$ cat config.mk
export PLATFORM = ihp-sg13g2
export DESIGN_NAME = stack_ptr_unit_flat
export DESIGN_NICKNAME = d
export VERILOG_FILES = /design/src/rtl/stack_ptr_unit_pkg.sv /design/src/rtl/stack_ptr_unit_if.sv /design/src/rtl/stack_ptr_unit_sp_bounds_chk.sv /design/src/rtl/stack_ptr_unit.sv /design/src/flat_wrapper.sv
export SDC_FILE = /design/constraint.sdc
export NUM_CORES = 1
export LEC_CHECK = 0
export ABC_CLOCK_PERIOD_IN_PS = 8200
export BUFFER_PORTS_ARGS = -buffer_cell sg13g2_buf_2
export CORE_MARGIN = 20
export CORE_UTILIZATION = 45
export CTS_CLUSTER_DIAMETER = 80
export DETAILED_ROUTE_END_ITERATION = 12
export SKIP_LAST_GASP = 1
export SYNTH_ARGS = -nofsm -noshare
export SYNTH_HDL_FRONTEND = slang
export SYNTH_HIERARCHICAL = 1
export SYNTH_SLANG_ARGS = --single-unit
$ cat constraint.sdc
create_clock -name clk -period 8.2 [get_ports clk]
set_input_delay 0.82 -clock clk [delete_from_list [all_inputs] [get_ports clk]]
set_output_delay 0.82 -clock clk [all_outputs]
set_load 0.01 [all_outputs]
$ cat src/rtl/stack_ptr_unit_pkg.sv
// Shared encodings for the stack pointer unit: operation codes, fault codes
// and FSM state values.
package stack_pkg;

    localparam logic [2:0] OP_NOP   = 3'b000;
    localparam logic [2:0] OP_PUSH  = 3'b001;
    localparam logic [2:0] OP_POP   = 3'b010;
    localparam logic [2:0] OP_CALL  = 3'b011;
    localparam logic [2:0] OP_RET   = 3'b100;
    localparam logic [2:0] OP_ALLOC = 3'b101;
    localparam logic [2:0] OP_FREE  = 3'b110;
    localparam logic [2:0] OP_SETSP = 3'b111;

    localparam logic [1:0] FC_NONE  = 2'b00;
    localparam logic [1:0] FC_OVER  = 2'b01;
    localparam logic [1:0] FC_UNDER = 2'b10;
    localparam logic [1:0] FC_RANGE = 2'b11;

    localparam logic [1:0] ST_IDLE  = 2'd0;
    localparam logic [1:0] ST_MEM   = 2'd1;
    localparam logic [1:0] ST_FAULT = 2'd2;

endpackage

$ cat src/rtl/stack_ptr_unit_if.sv
// Operation, memory-request and status signals of the stack pointer unit.
// The slave modport is the unit's view; master is the control/memory side.
interface stack_ptr_unit_if #(
    parameter int AW = 32
);

    logic          op_valid;
    logic          op_ready;
    logic [2:0]    op_code;
    logic [AW-1:0] op_imm;
    logic          mem_valid;
    logic          mem_ready;
    logic          mem_we;
    logic [AW-1:0] mem_addr;
    logic [AW-1:0] sp;
    logic [AW-1:0] depth;
    logic          fault;
    logic [1:0]    fault_code;
    logic          fault_clr;

    modport master (
        output op_valid, op_code, op_imm, mem_ready, fault_clr,
        input  op_ready, mem_valid, mem_we, mem_addr, sp, depth, fault, fault_code
    );

    modport slave (
        input  op_valid, op_code, op_imm, mem_ready, fault_clr,
        output op_ready, mem_valid, mem_we, mem_addr, sp, depth, fault, fault_code
    );

endinterface

$ cat src/rtl/stack_ptr_unit_sp_bounds_chk.sv
// Combinational legality check of a stack operation against the current SP.
// Arithmetic is one bit wider than SP so no comparison can wrap.
module sp_bounds_chk
    import stack_pkg::*;
#(
    parameter int            AW          = 32,
    parameter logic [AW-1:0] RESET_SP    = AW'(1023),
    parameter logic [AW-1:0] STACK_LIMIT = AW'(0)
) (
    input  logic [AW-1:0] sp_i,
    input  logic [2:0]    op_code_i,
    input  logic [AW-1:0] op_imm_i,
    output logic          legal_o,
    output logic [1:0]    fault_code_o
);

    logic [AW:0] sp_x;
    logic [AW:0] imm_x;
    logic [AW:0] top_x;
    logic [AW:0] lim_x;

    assign sp_x  = {1'b0, sp_i};
    assign imm_x = {1'b0, op_imm_i};
    assign top_x = {1'b0, RESET_SP};
    assign lim_x = {1'b0, STACK_LIMIT};

    // NOTE: every output gets a default before the case so no latch is inferred.
    always_comb begin
        legal_o      = 1'b1;
        fault_code_o = FC_NONE;
        case (op_code_i)
            OP_PUSH, OP_CALL: begin
                if (sp_x <= lim_x) begin
                    legal_o      = 1'b0;
                    fault_code_o = FC_OVER;
                end
            end
            OP_POP, OP_RET: begin
                if (sp_x >= top_x) begin
                    legal_o      = 1'b0;
                    fault_code_o = FC_UNDER;
                end
            end
            OP_ALLOC: begin
                // sp - imm >= limit, rearranged to avoid a negative intermediate
                if (sp_x < imm_x + lim_x) begin
                    legal_o      = 1'b0;
                    fault_code_o = FC_OVER;
                end
            end
            OP_FREE: begin
                if (sp_x + imm_x > top_x) begin
                    legal_o      = 1'b0;
                    fault_code_o = FC_UNDER;
                end
            end
            OP_SETSP: begin
                if ((imm_x < lim_x) || (imm_x > top_x)) begin
                    legal_o      = 1'b0;
                    fault_code_o = FC_RANGE;
                end
            end
            OP_NOP:  ;
            default: ;
        endcase
    end

endmodule

$ cat src/rtl/stack_ptr_unit.sv
// Architectural stack pointer with bounds-checked updates and a valid/ready
// request port towards the data-memory stage.
module stack_ptr_unit
    import stack_pkg::*;
#(
    parameter int            AW          = 32,
    parameter logic [AW-1:0] RESET_SP    = AW'(1023),
    parameter logic [AW-1:0] STACK_LIMIT = AW'(0)
) (
    input  logic             clk,
    input  logic             rst_n,
    stack_ptr_unit_if.slave  bus
);

    logic [1:0]    state_q,      state_d;
    logic [AW-1:0] sp_q,         sp_d;
    logic          mem_valid_q,  mem_valid_d;
    logic          mem_we_q,     mem_we_d;
    logic [AW-1:0] mem_addr_q,   mem_addr_d;
    logic          fault_q,      fault_d;
    logic [1:0]    fault_code_q, fault_code_d;

    logic          chk_legal;
    logic [1:0]    chk_code;

    sp_bounds_chk #(
        .AW          (AW),
        .RESET_SP    (RESET_SP),
        .STACK_LIMIT (STACK_LIMIT)
    ) u_chk (
        .sp_i         (sp_q),
        .op_code_i    (bus.op_code),
        .op_imm_i     (bus.op_imm),
        .legal_o      (chk_legal),
        .fault_code_o (chk_code)
    );

    always_comb begin
        state_d      = state_q;
        sp_d         = sp_q;
        mem_valid_d  = mem_valid_q;
        mem_we_d     = mem_we_q;
        mem_addr_d   = mem_addr_q;
        fault_d      = fault_q;
        fault_code_d = fault_code_q;
        case (state_q)
            ST_IDLE: begin
                if (bus.op_valid) begin
                    if (!chk_legal) begin
                        fault_d      = 1'b1;
                        fault_code_d = chk_code;
                        state_d      = ST_FAULT;
                    end else begin
                        case (bus.op_code)
                            OP_PUSH, OP_CALL: begin
                                state_d     = ST_MEM;
                                mem_valid_d = 1'b1;
                                mem_we_d    = 1'b1;
                                mem_addr_d  = sp_q - AW'(1);
                            end
                            OP_POP, OP_RET: begin
                                state_d     = ST_MEM;
                                mem_valid_d = 1'b1;
                                mem_we_d    = 1'b0;
                                mem_addr_d  = sp_q;
                            end
                            OP_ALLOC: sp_d = sp_q - bus.op_imm;
                            OP_FREE:  sp_d = sp_q + bus.op_imm;
                            OP_SETSP: sp_d = bus.op_imm;
                            default:  ;
                        endcase
                    end
                end
            end
            ST_MEM: begin
                // Request fields are held until the handshake; SP moves only then.
                if (bus.mem_ready) begin
                    mem_valid_d = 1'b0;
                    state_d     = ST_IDLE;
                    sp_d        = mem_we_q ? (sp_q - AW'(1)) : (sp_q + AW'(1));
                end
            end
            ST_FAULT: begin
                if (bus.fault_clr) begin
                    state_d      = ST_IDLE;
                    fault_d      = 1'b0;
                    fault_code_d = FC_NONE;
                end
            end
            default: state_d = ST_IDLE;
        endcase
    end

    // NOTE: sequential state uses non-blocking assignments so all registers
    // update together from values sampled before the edge.
    always_ff @(posedge clk or negedge rst_n) begin
        if (!rst_n) begin
            state_q      <= ST_IDLE;
            sp_q         <= RESET_SP;
            mem_valid_q  <= 1'b0;
            mem_we_q     <= 1'b0;
            mem_addr_q   <= '0;
            fault_q      <= 1'b0;
            fault_code_q <= FC_NONE;
        end else begin
            state_q      <= state_d;
            sp_q         <= sp_d;
            mem_valid_q  <= mem_valid_d;
            mem_we_q     <= mem_we_d;
            mem_addr_q   <= mem_addr_d;
            fault_q      <= fault_d;
            fault_code_q <= fault_code_d;
        end
    end

    assign bus.op_ready   = (state_q == ST_IDLE);
    assign bus.mem_valid  = mem_valid_q;
    assign bus.mem_we     = mem_we_q;
    assign bus.mem_addr   = mem_addr_q;
    assign bus.sp         = sp_q;
    assign bus.depth      = RESET_SP - sp_q;
    assign bus.fault      = fault_q;
    assign bus.fault_code = fault_code_q;

endmodule

$ cat src/flat_wrapper.sv
// flat-port wrapper written by rule: the top's interface ports become plain ports
module stack_ptr_unit_flat import stack_pkg::*;
#(
    parameter int            AW          = 32,
    parameter logic [AW-1:0] RESET_SP    = AW'(1023),
    parameter logic [AW-1:0] STACK_LIMIT = AW'(0)
)
  (clk, rst_n, bus_op_valid, bus_op_code, bus_op_imm, bus_mem_ready, bus_fault_clr, bus_op_ready, bus_mem_valid, bus_mem_we, bus_mem_addr, bus_sp, bus_depth, bus_fault, bus_fault_code);
  stack_ptr_unit_if #(.AW(AW)) bus_i ();
  input  logic clk;
  input  logic rst_n;
  input wire logic [$bits(bus_i.op_valid)-1:0] bus_op_valid;
  input wire logic [$bits(bus_i.op_code)-1:0] bus_op_code;
  input wire logic [$bits(bus_i.op_imm)-1:0] bus_op_imm;
  input wire logic [$bits(bus_i.mem_ready)-1:0] bus_mem_ready;
  input wire logic [$bits(bus_i.fault_clr)-1:0] bus_fault_clr;
  output wire logic [$bits(bus_i.op_ready)-1:0] bus_op_ready;
  output wire logic [$bits(bus_i.mem_valid)-1:0] bus_mem_valid;
  output wire logic [$bits(bus_i.mem_we)-1:0] bus_mem_we;
  output wire logic [$bits(bus_i.mem_addr)-1:0] bus_mem_addr;
  output wire logic [$bits(bus_i.sp)-1:0] bus_sp;
  output wire logic [$bits(bus_i.depth)-1:0] bus_depth;
  output wire logic [$bits(bus_i.fault)-1:0] bus_fault;
  output wire logic [$bits(bus_i.fault_code)-1:0] bus_fault_code;
  assign bus_i.op_valid = bus_op_valid;
  assign bus_i.op_code = bus_op_code;
  assign bus_i.op_imm = bus_op_imm;
  assign bus_i.mem_ready = bus_mem_ready;
  assign bus_i.fault_clr = bus_fault_clr;
  assign bus_op_ready = bus_i.op_ready;
  assign bus_mem_valid = bus_i.mem_valid;
  assign bus_mem_we = bus_i.mem_we;
  assign bus_mem_addr = bus_i.mem_addr;
  assign bus_sp = bus_i.sp;
  assign bus_depth = bus_i.depth;
  assign bus_fault = bus_i.fault;
  assign bus_fault_code = bus_i.fault_code;
  stack_ptr_unit #(.AW(AW), .RESET_SP(RESET_SP), .STACK_LIMIT(STACK_LIMIT)) u_core (.clk(clk), .rst_n(rst_n), .bus(bus_i));
endmodule
## Word-level counts from Yosys, hierarchy flattened

Cells that the tools add are included.

| operators by class | value |
|---|---|
| $add $sub $neg | 6 |
| magnitude comparators | 6 |
| equal/unequal tests | 17 |
| multiplexer cells | 38 |
| reductions and logical operators | 13 |

Operator list:

| cell | count |
|---|---|
| two-way mux 32 bit | 4 |
| case mux 32 bit (2 select lines) | 2 |
| case mux 32 bit (3 select lines) | 1 |
| adder 32 x 32 -> 33 bit | 1 |
| > comparator 33 x 10 -> 1 bit, second input constant | 1 |
| adder 32 x 1 -> 32 bit, second input constant | 1 |
| adder 32 bit | 1 |
| >= comparator 32 x 10 -> 1 bit, second input constant | 1 |
| > comparator 32 x 10 -> 1 bit, second input constant | 1 |
| less-or-equal comparator 32 x 1 -> 1 bit, second input constant | 1 |
| less-than comparator 32 x 1 -> 1 bit, second input constant | 1 |
| less-than comparator 32 bit | 1 |
| subtractor 10 x 32 -> 32 bit, first input constant | 1 |
| subtractor 32 x 1 -> 32 bit, second input constant | 1 |
| subtractor 32 bit | 1 |
| two-way mux 2 bit | 10 |
| two-way mux 1 bit | 14 |
| == test 3 bit, second input constant | 4 |
| AND reduction 4 bit | 3 |
| inequality test 2 bit, second input constant | 5 |
| case mux 2 bit (5 select lines) | 1 |
| AND reduction 5 bit | 2 |
| == test 3 x 2 -> 1 bit, second input constant | 2 |
| case mux 1 bit (2 select lines) | 3 |
| other kinds (14) | 17 |

| word-level totals | value |
|---|---|
| register bits | 71 |
| input bits | 40 |
| output and inout port bits | 102 |
| logic and storage cells | 87 |

## Depth between registers and ports, before layout

Gate-level depths: netlist (run 1).

| depth | value |
|---|---|
| depth after elaboration | 7 |
| gate-level depth with buffers | 27 |
| mapped depth without buffers | 24 |

## Hierarchy

The synthesis (run 1) kept the hierarchy.

Modules (own cells, without submodules):

| module | instances | cells each | area an instance (µm²) | sequential area each (µm²) |
|---|---|---|---|---|
| stack_ptr_unit | 1 | 1408 | 16211.1 | 3478.2 |
| sp_bounds_chk | 1 | 537 | 5386.6 | 0.0 |

## Worst setup path after synthesis (run 1)

No wires, ideal clock.

| path | value |
|---|---|
| path kind | input port to flip-flop |
| from | input port bus_op_imm[14] |
| to | register u_core.sp_q[9] (netlist: u_core/bus.sp[9]) |
| library setup time | 0.136 ns |
| data arrival time | 3.800 ns |
| data required time | 8.064 ns |
| slack | 4.265 ns |
| cell stages on the path | 24 |
| buffers on the path | 5 |
| cells stage by stage | buf_4 -> xor2_1 -> and4_1 -> nand3_1 -> nor2b_1 -> a221oi_1 -> nand3_1 -> nand3b_1 -> mux2_1 -> or2_1 -> or4_1 -> nor4_2 -> a21oi_1 -> o21ai_1 -> buf_1 -> nand2_1 -> nor2_1 -> nand3_1 -> o21ai_1 -> and2_1 -> buf_1 -> buf_1 -> buf_1 -> a22oi_1 |

| on the way | value |
|---|---|
| word-level cells in the longest chain between the ends | 6 |
| elaborated cells on any way between the ends | 12 |
| classes of those cells | add/sub: 1; order compare: 4; eq/ne: 1; mux: 4; reduce/logical: 2 |

RTL lines:

| what | line | source |
|---|---|---|
| start, declared | flat_wrapper.sv:14 | `input wire logic [$bits(bus_i.op_imm)-1:0] bus_op_imm;` |
| adder 32 x 32 -> 33 bit (tied with other cells) | stack_ptr_unit_sp_bounds_chk.sv:52 | `if (sp_x + imm_x > top_x) begin` |
| > comparator 33 x 10 -> 1 bit or logical OR 1 bit (tied branches) | stack_ptr_unit_sp_bounds_chk.sv:52, stack_ptr_unit_sp_bounds_chk.sv:58 |  |
| two-way mux 1 bit, on equally long branches | stack_ptr_unit_sp_bounds_chk.sv:52, stack_ptr_unit_sp_bounds_chk.sv:58 |  |
| case mux 1 bit (5 select lines) * | stack_ptr_unit_sp_bounds_chk.sv:31 | `case (op_code_i)` |
| via u_core.chk_legal | stack_ptr_unit.sv:23 | `logic chk_legal;` |
| inequality test 2 x 1 -> 1 bit (no line) * | - |  |
| AND reduction 5 bit (no line) * | - |  |
| end signal, assigned | stack_ptr_unit.sv:107 | `sp_q <= sp_d;` |
| end, declared | stack_ptr_unit.sv:16 | `logic [AW-1:0] sp_q, sp_d;` |

The timed path passes the listed nets; every way through them passes the cells marked *.
A chain may end at the register's enable or synchronous reset.

## Worst setup path after layout (run 1)

| path | value |
|---|---|
| from | input port bus_op_imm[12] |
| to | register u_core.sp_q[8] (netlist: u_core/bus.sp[8]) |

Same word-level chain as after synthesis.

==> summary.md, run 1 <==
| Metric | Value |
|---|---|
| Share of cells above drive strength 1 | `0.0804` |
| Wirelength, routed | `63.1 mm` |
| Vias | `14900` |
| Clk slew on worst S/H paths | `30 ps` |
| CTS tree | `built` |
| Clk sinks | `71` |
| Fillcell total | `3026` |
| GPL Wtd Cong | `0.559` |
| Vias in the first global route | `14200` |
| Die area | `67100 um2` |
| Ports | `142` |
| Setup_tns | `0 ps` |
| Worst-margin pin slew | `619 ps` |
| Leak pwr | `1550 nW` |
| Core Area | `47200 um2` |
| Count leader, synth | `o21ai_1` |
| Die Height | `259 um` |
| Std cell rows | `57` |
| Status | `complete, but fails checks` |
| Dpl cells | `2101` |
| Crit path max fanout | `8` |
| Synthesized cell area | `21600 um2` |
| Syn_nets | `1985` |
| Grt total ovfl | `0` |
| DP Worst Slack | `3000 ps` |
| Clk buf depth | `2` |
| Sequential-to-total area share from yosys stat | `0.161` |
| Dpl cell area | `22700 um2` |
| Post-Syn Area per Cell | `11.1 um2` |
| Initial core utilization | `0.458` |
| Clock Skews | `11.0 ps` |
| Cell Count, Final, Fillers Out | `2127` |
| Hold crit path type | `reg2reg` |
| Nets | `2160` |
| Synth top area share | `0.161` |
| Gr usage total | `0.122` |
| Max IR drop VDD | `4.66 mV` |
| CTS buffer count | `17` |
| Final Util | `0.499` |
| Area delta synth->final | `8.93%` |
| Routed length per instance | `29.7 um` |
| Critical Path Start Type | `primary input` |
| Starting DRC count in detailed routing | `1267` |
| Synth top cells by count | `216 x o21ai_1, 182 x nor2_1, 169 x buf_1` |
| Fmax | `0.198 GHz` |
| Fin area | `23500 um2` |
| Post-DRT Antenna Nets | `0` |
| Failing checks | `max-fanout violations` |
| Worst skew pair latency | `300 ps` |
| RSZ-0062 raised after global routing | `no` |
| HPWL after detailed placement | `52.1 mm` |
| Worst EP required | `8370 ps` |
| # hold bufs at CTS | `0` |
| Slew Limit Fails | `0` |
| Post_cts resized | `0` |
| Flops & latches, synth | `71` |
| Drt first pass iters | `5` |
| Yosys cell types | `35` |
| Root buffer cell | `buf_8` |
| Nature of the critical path endpoint | `flip-flop` |
| Area leader, netlist | `dfrbpq_1` |
| Crit path time final | `5060 ps` |
| Initial antenna violation count | `0` |
| Synthesis Warnings | `5` |
| Final Hold Fails | `0` |
| Port bufs | `141` |
| H-tree depth | `4` |
| Post-DR vias/cell | `7.01` |
| Period utilization | `0.617` |
| Finish-stage setup viols | `0` |
| Final antenna diode count | `0` |
| Well-tap cell count | `0` |
| Pins over their fanout limit | `1` |
| DRC | `0` |
| Pwr dens | `136 nW/um2` |
| Main area contributors after synthesis | `dfrbpq_1 16%, o21ai_1 9.1%, xnor2_1 7.2%` |
| Syn Inst Count | `1945` |
| Setup Fix Bufs, Post-CTS | `0` |
| Post-route setup slack | `3140 ps` |
| Critical path arrival | `5230 ps` |
| Pin count of the biggest net entering global routing | `17` |
| Die X | `259 um` |
| Prevailing post-synth register cell | `dfrbpq_1` |
| Max-cap violations | `0` |
| Critical path class | `in2reg` |
| First-pass GRT wire length | `96.2 mm` |
| Slew headroom | `0.753` |
==> worst max-delay path: stages <==
cell      delay, ps
buf_2            70
buf_1           120
buf_1           190
xor2_1          230
and4_1          240
nand3_1         170
nor2b_1         120
a221oi_1        330
nand3_1         150
nand3b_1        100
mux2_1          180
or2_1           110
or4_1           190
nor4_2          150
a21oi_1          90
o21ai_1         380
nand2_1         180
nor2_1           90
nand3_1         100
o21ai_1          70
and2_1          230
buf_1           200
buf_1           180
buf_1           180
buf_1           200
o21ai_1          80
a22oi_1          90
==> sequential cells by signal (all words and copies together), names as in the netlist <==
register               count
u_core/state_q             2
u_core/bus.mem_addr       32
u_core/bus.fault_code      2
u_core/bus.mem_valid       1
u_core/bus.mem_we          1
u_core/bus.fault           1
u_core/bus.sp             32
==> power by group <==
part / switching (W) / internal, W
sequential: 0.000111 / 0.000677
clock: 0.000135 / 0.000295
combinational: 0.00125 / 0.000739
==> cells by family after synthesis <==
kind of cell    synth area share
compound gates             0.247
xor+xnor                  0.0968
buf+inv                    0.108
flops                      0.161
mux                       0.0227
simple gates               0.365
==> area by class of cell <==
class	instances	area, um2	area share
Multi-Input combinational cell	1564	15800	0.671
Sequential cell	71	3480	0.148
Timing Repair Buffer	365	2900	0.123
Clock buffer	17	749	0.0318
Inverter	101	550	0.0234
Clock inverter	9	49.0	0.00208
==> cells in the final DEF (no fill, tap or decap), types with 52 or more instances in the layout <==
master	synthesis	layout
nor3_1	81	81
nand3_1	97	97
nor2_1	182	182
o21ai_1	216	216
a221oi_1	52	52
a21oi_1	135	135
nand2_1	152	152
nor4_1	52	52
inv_1	101	110
dfrbpq_1	71	71
buf_1	169	224
and2_1	63	63
buf_2	24	141
xnor2_1	107	107
a22oi_1	73	73
==> metal layers <==
layer   vias up  wire [um]  global-route usage
Metal5        -          6           0.0000521
Metal3      615      31000               0.215
Metal1     7230          -                   -
Metal2     7057      28800               0.276
Metal4        4       3330             0.00149
==> path summary, 6_finish.rpt <==
| check | end | slack (ps) | startpoint | cells past startpoint |
|---|---|---|---|---|
| max | u_core/bus.sp[8]$_DFFE_PN1P_ | 3140 | bus_op_imm[12] | 27 |
| min | u_core/bus.mem_addr[1]$_DFFE_PN0P_ | 290 | u_core/bus.mem_addr[1]$_DFFE_PN0P_ | 2 |
| max reg2reg | u_core/bus.sp[8]$_DFFE_PN1P_ | 3420 | u_core/bus.sp[4]$_DFFE_PN1P_ | 26 |
| min reg2reg | u_core/bus.mem_addr[1]$_DFFE_PN0P_ | 290 | u_core/bus.mem_addr[1]$_DFFE_PN0P_ | 2 |
| max in group asynchronous | u_core/bus.mem_addr[4]$_DFFE_PN0P_ | 6420 | rst_n | 5 |
| min in group asynchronous | u_core/bus.sp[28]$_DFFE_PN0P_ | 720 | rst_n | 1 |
==> per-stage QoR <==
stage,hold WS (ps),total power [W]
final,291,0.00321
after global routing,296,0.00342
after CTS,288,0.00318
after global placement,272,0.00271
after detailed placement,279,0.00273
after floorplan,287,0.00210
Power figures use the tool's default switching activity.
==> inputs of run 2 (changes only) <==
--- a/config.mk
+++ b/config.mk
@@ -5,12 +5,13 @@
 export SDC_FILE = /design/constraint.sdc
 export NUM_CORES = 1
 export LEC_CHECK = 0
-export ABC_CLOCK_PERIOD_IN_PS = 8200
+export ABC_CLOCK_PERIOD_IN_PS = 4600
 export BUFFER_PORTS_ARGS = -buffer_cell sg13g2_buf_2
 export CORE_MARGIN = 20
 export CORE_UTILIZATION = 45
 export CTS_CLUSTER_DIAMETER = 80
 export DETAILED_ROUTE_END_ITERATION = 12
+export PLACE_DENSITY = 0.65
 export SKIP_LAST_GASP = 1
 export SYNTH_ARGS = -nofsm -noshare
 export SYNTH_HDL_FRONTEND = slang
==> constraint.sdc (replaced) <==
create_clock -name clk -period 4.6 [get_ports clk]
set_input_delay 0.46 -clock clk [delete_from_list [all_inputs] [get_ports clk]]
set_output_delay 0.46 -clock clk [all_outputs]
set_load 0.01 [all_outputs]
==> summary.md, run 2 (same netlist as run 1, synthesis figures left out) <==
| Metric | Value |
|---|---|
| Post_cts resized | `0` |
| Critical Path Start Type | `flip-flop` |
| H-tree depth | `4` |
| Well-tap cell count | `0` |
| DRC | `0` |
| Post-DR vias/cell | `7.02` |
| Reg2Reg Setup Slack | `450 ps` |
| DRT Metal2 WL | `28.5 mm` |
| Metal4 usage | `0.00227` |
| CTS buffer count | `17` |
| Nature of the critical path endpoint | `flip-flop` |
| Drt first pass iters | `5` |
| Crit. Startpoint | `u_core/bus.sp[7]$_DFFE_PN1P_` |
| Starting DRC count in detailed routing | `1147` |
| WL Metal4 | `3.38 mm` |
| Pwr dens | `243 nW/um2` |
| WHS | `291 ps` |
| Slew headroom | `0.812` |
| Worst path max stage delay | `400 ps` |
| Fmax | `0.241 GHz` |
| Port bufs | `141` |
| Pin count of the biggest net entering global routing | `17` |
| Finish-stage setup viols | `0` |
| FF-to-FF End | `u_core/bus.sp[4]$_DFFE_PN1P_` |
| Max IR drop VDD | `4.56 mV` |
| Commonest cells after routing, fill and taps aside | `228 x buf_1, 216 x o21ai_1, 182 x nor2_1` |
| Vias in the first global route | `14300` |
| Fin area | `23600 um2` |
| Critical path class | `reg2reg` |
| Most common cell on crit path | `a221oi_1` |
| Clk sinks | `71` |
| R2R Path Start | `u_core/bus.sp[7]$_DFFE_PN1P_` |
| Ports | `142` |
| Wirelength, routed | `63.9 mm` |
| Status | `complete, but fails checks` |
| Crit path max fanout | `8` |
| Die area | `67100 um2` |
| Initial antenna violation count | `0` |
| WL Metal3 | `31.8 mm` |
| Vias | `15000` |
| Metal3 Use GR | `0.218` |
| Worst-margin pin slew | `470 ps` |
| Clk buf depth | `2` |
| Clk slew on worst S/H paths | `30 ps` |
| Hold crit path type | `reg2reg` |
| CTS tree | `built` |
| Root buffer cell | `buf_8` |
| Worst skew pair latency | `310 ps` |
| DP Worst Slack | `352 ps` |
| Grt total ovfl | `0` |
| Max-cap violations | `0` |
| Clock Skews | `25.5 ps` |
| Final Hold Fails | `0` |
| Std cell rows | `57` |
| Initial core utilization | `0.458` |
| Failing checks | `max-fanout violations` |
| Pins over their fanout limit | `1` |
| Commonest non-fill, non-tap cell in the layout | `buf_1` |
| Share of cells above drive strength 1 | `0.0837` |
| HPWL after detailed placement | `52.8 mm` |
| Area delta synth->final | `9.47%` |
| RSZ-0062 raised after global routing | `no` |
| Post-DRT Antenna Nets | `0` |
| Nets | `2172` |
| Period utilization | `0.901` |
| Setup Fix Bufs, Post-CTS | `0` |
| First-pass GRT wire length | `96.4 mm` |
| Final antenna diode count | `0` |
| Setup_tns | `0 ps` |
| Crit path time final | `4150 ps` |
| Gr usage total | `0.122` |
| Worst-case reg-to-reg path depth | `25` |
| Core Area | `47200 um2` |
| Die X | `259 um` |
| Die Height | `259 um` |
| Routed length per instance | `29.9 um` |
| Slew Limit Fails | `0` |
| Worst EP required | `4780 ps` |
| GPL Wtd Cong | `0.538` |
| Most Crowded Layer GR | `Metal2` |
| Leak pwr | `1550 nW` |
| Post-route setup slack | `455 ps` |
| Critical path arrival | `4320 ps` |
| # hold bufs at CTS | `0` |
| Dpl cell area | `22800 um2` |
| Slowest-stage cell, CP | `a221oi_1` |
| Critical path endpoint | `u_core/bus.sp[4]$_DFFE_PN1P_` |
| GRT Metal2 Usage | `0.272` |
| Final Util | `0.501` |
==> run 2: cell count changes in the layout (fill, tap and decap cells not counted), sizes merged <==
cell / change
buf: +12
==> run 2: how the worst min path moves through the flow <==
stage / from / endpoint / slack [ps] / cells past startpoint
after global placement: u_core/bus.mem_addr[1]$_DFFE_PN0P_ / u_core/bus.mem_addr[1]$_DFFE_PN0P_ / 280 / 2
after global routing: u_core/bus.mem_addr[9]$_DFFE_PN0P_ / u_core/bus.mem_addr[9]$_DFFE_PN0P_ / 320 / 2
final: u_core/bus.mem_addr[1]$_DFFE_PN0P_ / u_core/bus.mem_addr[1]$_DFFE_PN0P_ / 290 / 2
after detailed placement: u_core/bus.mem_addr[9]$_DFFE_PN0P_ / u_core/bus.mem_addr[9]$_DFFE_PN0P_ / 280 / 2
after CTS: u_core/bus.mem_addr[9]$_DFFE_PN0P_ / u_core/bus.mem_addr[9]$_DFFE_PN0P_ / 290 / 2
after floorplan: u_core/bus.mem_addr[9]$_DFFE_PN0P_ / u_core/bus.mem_addr[9]$_DFFE_PN0P_ / 290 / 2
==> run 2: metal layers <==
metal   vias to the layer above  share of wire
Metal5                        -         0.0039
Metal4                       15          0.053
Metal3                      624           0.50
Metal2                     7123           0.45
Metal1                     7257              -
==> run 2: power breakdown <==
part,internal (W),total (W),switching [W]
Clock,0.000527,0.000774,0.000246
Sequential,0.00121,0.00140,0.000194
Combinational,0.00133,0.00357,0.00224
Total,0.00307,0.00575,0.00268
==> run 2: cell type report <==
type,count,area (um2)
fill,3006,23500
multi-input combinational,1564,15800
sequential,71,3480
timing repair buffer,377,3020
clock buffer,17,749
inverter,101,550
clock inverter,9,49.0
==> run 2: worst max-delay path: cells and delay by family, from the launching register on <==
family / cells / cell delay, ps
AOI/OAI and AO/OA: 10 / 1570
and+or+nand+nor: 11 / 1600
DFF: 1 / 230
buffers and inverters: 4 / 620
==> run 2: metrics by stage <==
| stage | std cells | power, W |
|---|---|---|
| final | 2139 | 0.00575 |
| after global routing | 2139 | 0.00613 |
| after CTS | 2139 | 0.00569 |
| after detailed placement | 2113 | 0.00489 |
| after global placement | 2113 | 0.00484 |
| after floorplan | 1945 | 0.00375 |
==> inputs of run 3 (changes only) <==
--- a/config.mk
+++ b/config.mk
@@ -8,10 +8,12 @@
 export ABC_CLOCK_PERIOD_IN_PS = 4600
 export BUFFER_PORTS_ARGS = -buffer_cell sg13g2_buf_2
 export CORE_MARGIN = 20
-export CORE_UTILIZATION = 45
+export CORE_UTILIZATION = 50
 export CTS_CLUSTER_DIAMETER = 80
 export DETAILED_ROUTE_END_ITERATION = 12
-export PLACE_DENSITY = 0.65
+export MAX_ROUTING_LAYER = Metal4
+export PLACE_DENSITY = 0.71
+export SKIP_CTS_REPAIR_TIMING = 1
 export SKIP_LAST_GASP = 1
 export SYNTH_ARGS = -nofsm -noshare
 export SYNTH_HDL_FRONTEND = slang
==> summary.md, run 3 (same netlist as run 1, synthesis figures left out) <==
| Metric | Value |
|---|---|
| Status | `complete, but fails checks` |
| Failing checks | `max-fanout violations` |
| Wirelength, routed | `63.0 mm` |
| Slew Limit Fails | `0` |
| Worst-margin pin slew | `472 ps` |
| Area delta synth->final | `9.54%` |
| Nature of the critical path endpoint | `flip-flop` |
| Critical path class | `reg2reg` |
| Vias in the first global route | `14400` |
| Starting DRC count in detailed routing | `1286` |
| Critical Path Start Type | `flip-flop` |
| GPL Wtd Cong | `0.695` |
| Worst skew pair latency | `310 ps` |
| R2R Path Start | `u_core/bus.sp[0]$_DFFE_PN1P_` |
| Setup_tns | `0 ps` |
| Die X | `248 um` |
| Die area | `61400 um2` |
| FF+latch area | `3480 um2` |
| DP Worst Slack | `320 ps` |
| Initial core utilization | `0.510` |
| Post-DR vias/cell | `7.05` |
| Total power | `0.00573 W` |
| Finish-stage setup viols | `0` |
| Clock Skews | `14.0 ps` |
| Slew headroom | `0.812` |
| Drt first pass iters | `5` |
| Fillcell total | `2598` |
| WHS Path Cells | `2` |
| Max-cap violations | `0` |
| Die Height | `248 um` |
| CTS tree | `built` |
| Ports | `142` |
| Pins over their fanout limit | `1` |
| Area occupied by multi-input gates | `15800 um2` |
| Fmax | `0.233 GHz` |
| HPWL after detailed placement | `51.8 mm` |
| Vias | `15100` |
| Crit path time final | `4280 ps` |
| Port bufs | `141` |
| Worst EP required | `4750 ps` |
| Final Hold Fails | `0` |
| Well-tap cell count | `0` |
| Clk slew on worst S/H paths | `30 ps` |
| DRC | `0` |
| Reg2Reg Setup Slack | `320 ps` |
| Post-DRT Antenna Nets | `0` |
| Clk sinks | `71` |
| Root buffer cell | `buf_8` |
| H-tree depth | `4` |
| Period utilization | `0.931` |
| Core Area | `42300 um2` |
| Clk buf depth | `2` |
| Std cell rows | `54` |
| Nets | `2174` |
| Routed length per instance | `29.4 um` |
| Final antenna diode count | `0` |
| Hold path endpoint | `u_core/bus.mem_addr[9]$_DFFE_PN0P_` |
| Leak pwr | `1260 nW` |
| Gr usage total | `0.182` |
| Post-route setup slack | `315 ps` |
| Commonest non-fill, non-tap cell in the layout | `buf_1` |
| Hold Crit Start | `u_core/bus.mem_addr[9]$_DFFE_PN0P_` |
| Worst-case reg-to-reg path depth | `25` |
| Share of cells above drive strength 1 | `0.0827` |
| Pin count of the biggest net entering global routing | `17` |
| Commonest cells after routing, fill and taps aside | `232 x buf_1, 216 x o21ai_1, 182 x nor2_1` |
| Max IR drop VDD | `4.99 mV` |
| First-pass GRT wire length | `95.6 mm` |
| Pwr dens | `242 nW/um2` |
| Critical path arrival | `4430 ps` |
| Grt total ovfl | `0` |
| Crit path max fanout | `8` |
| Initial antenna violation count | `0` |
| FF-to-FF End | `u_core/bus.sp[31]$_DFFE_PN0P_` |
| CTS buffer count | `17` |
| Hold crit path type | `reg2reg` |
-- run 3: cell types whose count changed in the layout (fill, tap and decap cells not counted) --
cell   before  now
buf_4       0    1
buf_1     228  232
buf_2     148  145
-- run 3: cell type report --
| type | count | share of cell area |
|---|---|---|
| clock buffer | 17 | 0.0317 |
| clock inverter | 9 | 0.00207 |
| inverter | 101 | 0.0232 |
| multi-input combinational | 1564 | 0.668 |
| sequential | 71 | 0.147 |
| timing repair buffer | 379 | 0.128 |
-- run 3: how the worst max path moves through the flow --
stage / startpoint / to / slack (ps) / depth (start not counted)
after global routing: u_core/bus.sp[0]$_DFFE_PN1P_ / u_core/bus.sp[31]$_DFFE_PN0P_ / -20 / 25
final: u_core/bus.sp[0]$_DFFE_PN1P_ / u_core/bus.sp[31]$_DFFE_PN0P_ / 320 / 25
after detailed placement: bus_op_imm[6] / u_core/bus.sp[31]$_DFFE_PN0P_ / 320 / 24
after global placement: bus_op_imm[6] / u_core/bus.sp[31]$_DFFE_PN0P_ / 390 / 24
after CTS: u_core/bus.sp[0]$_DFFE_PN1P_ / u_core/bus.sp[31]$_DFFE_PN0P_ / 530 / 24
after floorplan: u_core/bus.sp[9]$_DFFE_PN1P_ / u_core/bus.sp[9]$_DFFE_PN1P_ / 940 / 26
-- run 3: power breakdown --
group | internal [W] | switching, W
Clock | 0.000527 | 0.000247
Combinational | 0.00132 | 0.00220
Sequential | 0.00121 | 0.000223
-- run 3: layer usage --
| metal | global-route usage | vias up | wire length (um) |
|---|---|---|---|
| Metal5 | - | - | 0 |
| Metal4 | 0.00341 | 0 | 4220 |
| Metal3 | 0.232 | 778 | 31000 |
| Metal2 | 0.297 | 7058 | 27700 |
| Metal1 | - | 7261 | - |
-- run 3: worst max-delay path, stage by stage, from the launching register on --
cell      delay (ps)
dfrbpq_1         290
inv_1            170
buf_1            160
a21o_1           140
nand3_1           50
nand4_1          170
a221oi_1         350
a221oi_1         290
buf_1            130
nand3_1           50
nand3b_1         150
mux2_1           160
or2_1            110
or4_1            190
nor4_2           200
a21oi_1          110
o21ai_1          140
nand2_1          100
nor2_1            80
nand3_1           90
o21ai_1          110
nand2_1          230
buf_1            200
buf_1            190
o21ai_1          140
nand4_1          150
-- run 3: per-stage QoR --
| stage | cell area [um2] | utilization | hold slack, ps | instances |
|---|---|---|---|---|
| after floorplan | 21600 | - | 287 | 1945 |
| after global placement | 22800 | 0.540 | 281 | 2113 |
| after detailed placement | 22800 | 0.540 | 280 | 2113 |
| after CTS | 23600 | 0.559 | 289 | 2139 |
| after global routing | 23700 | 0.559 | 312 | 2141 |
| final | 23700 | 0.559 | 294 | 2141 |
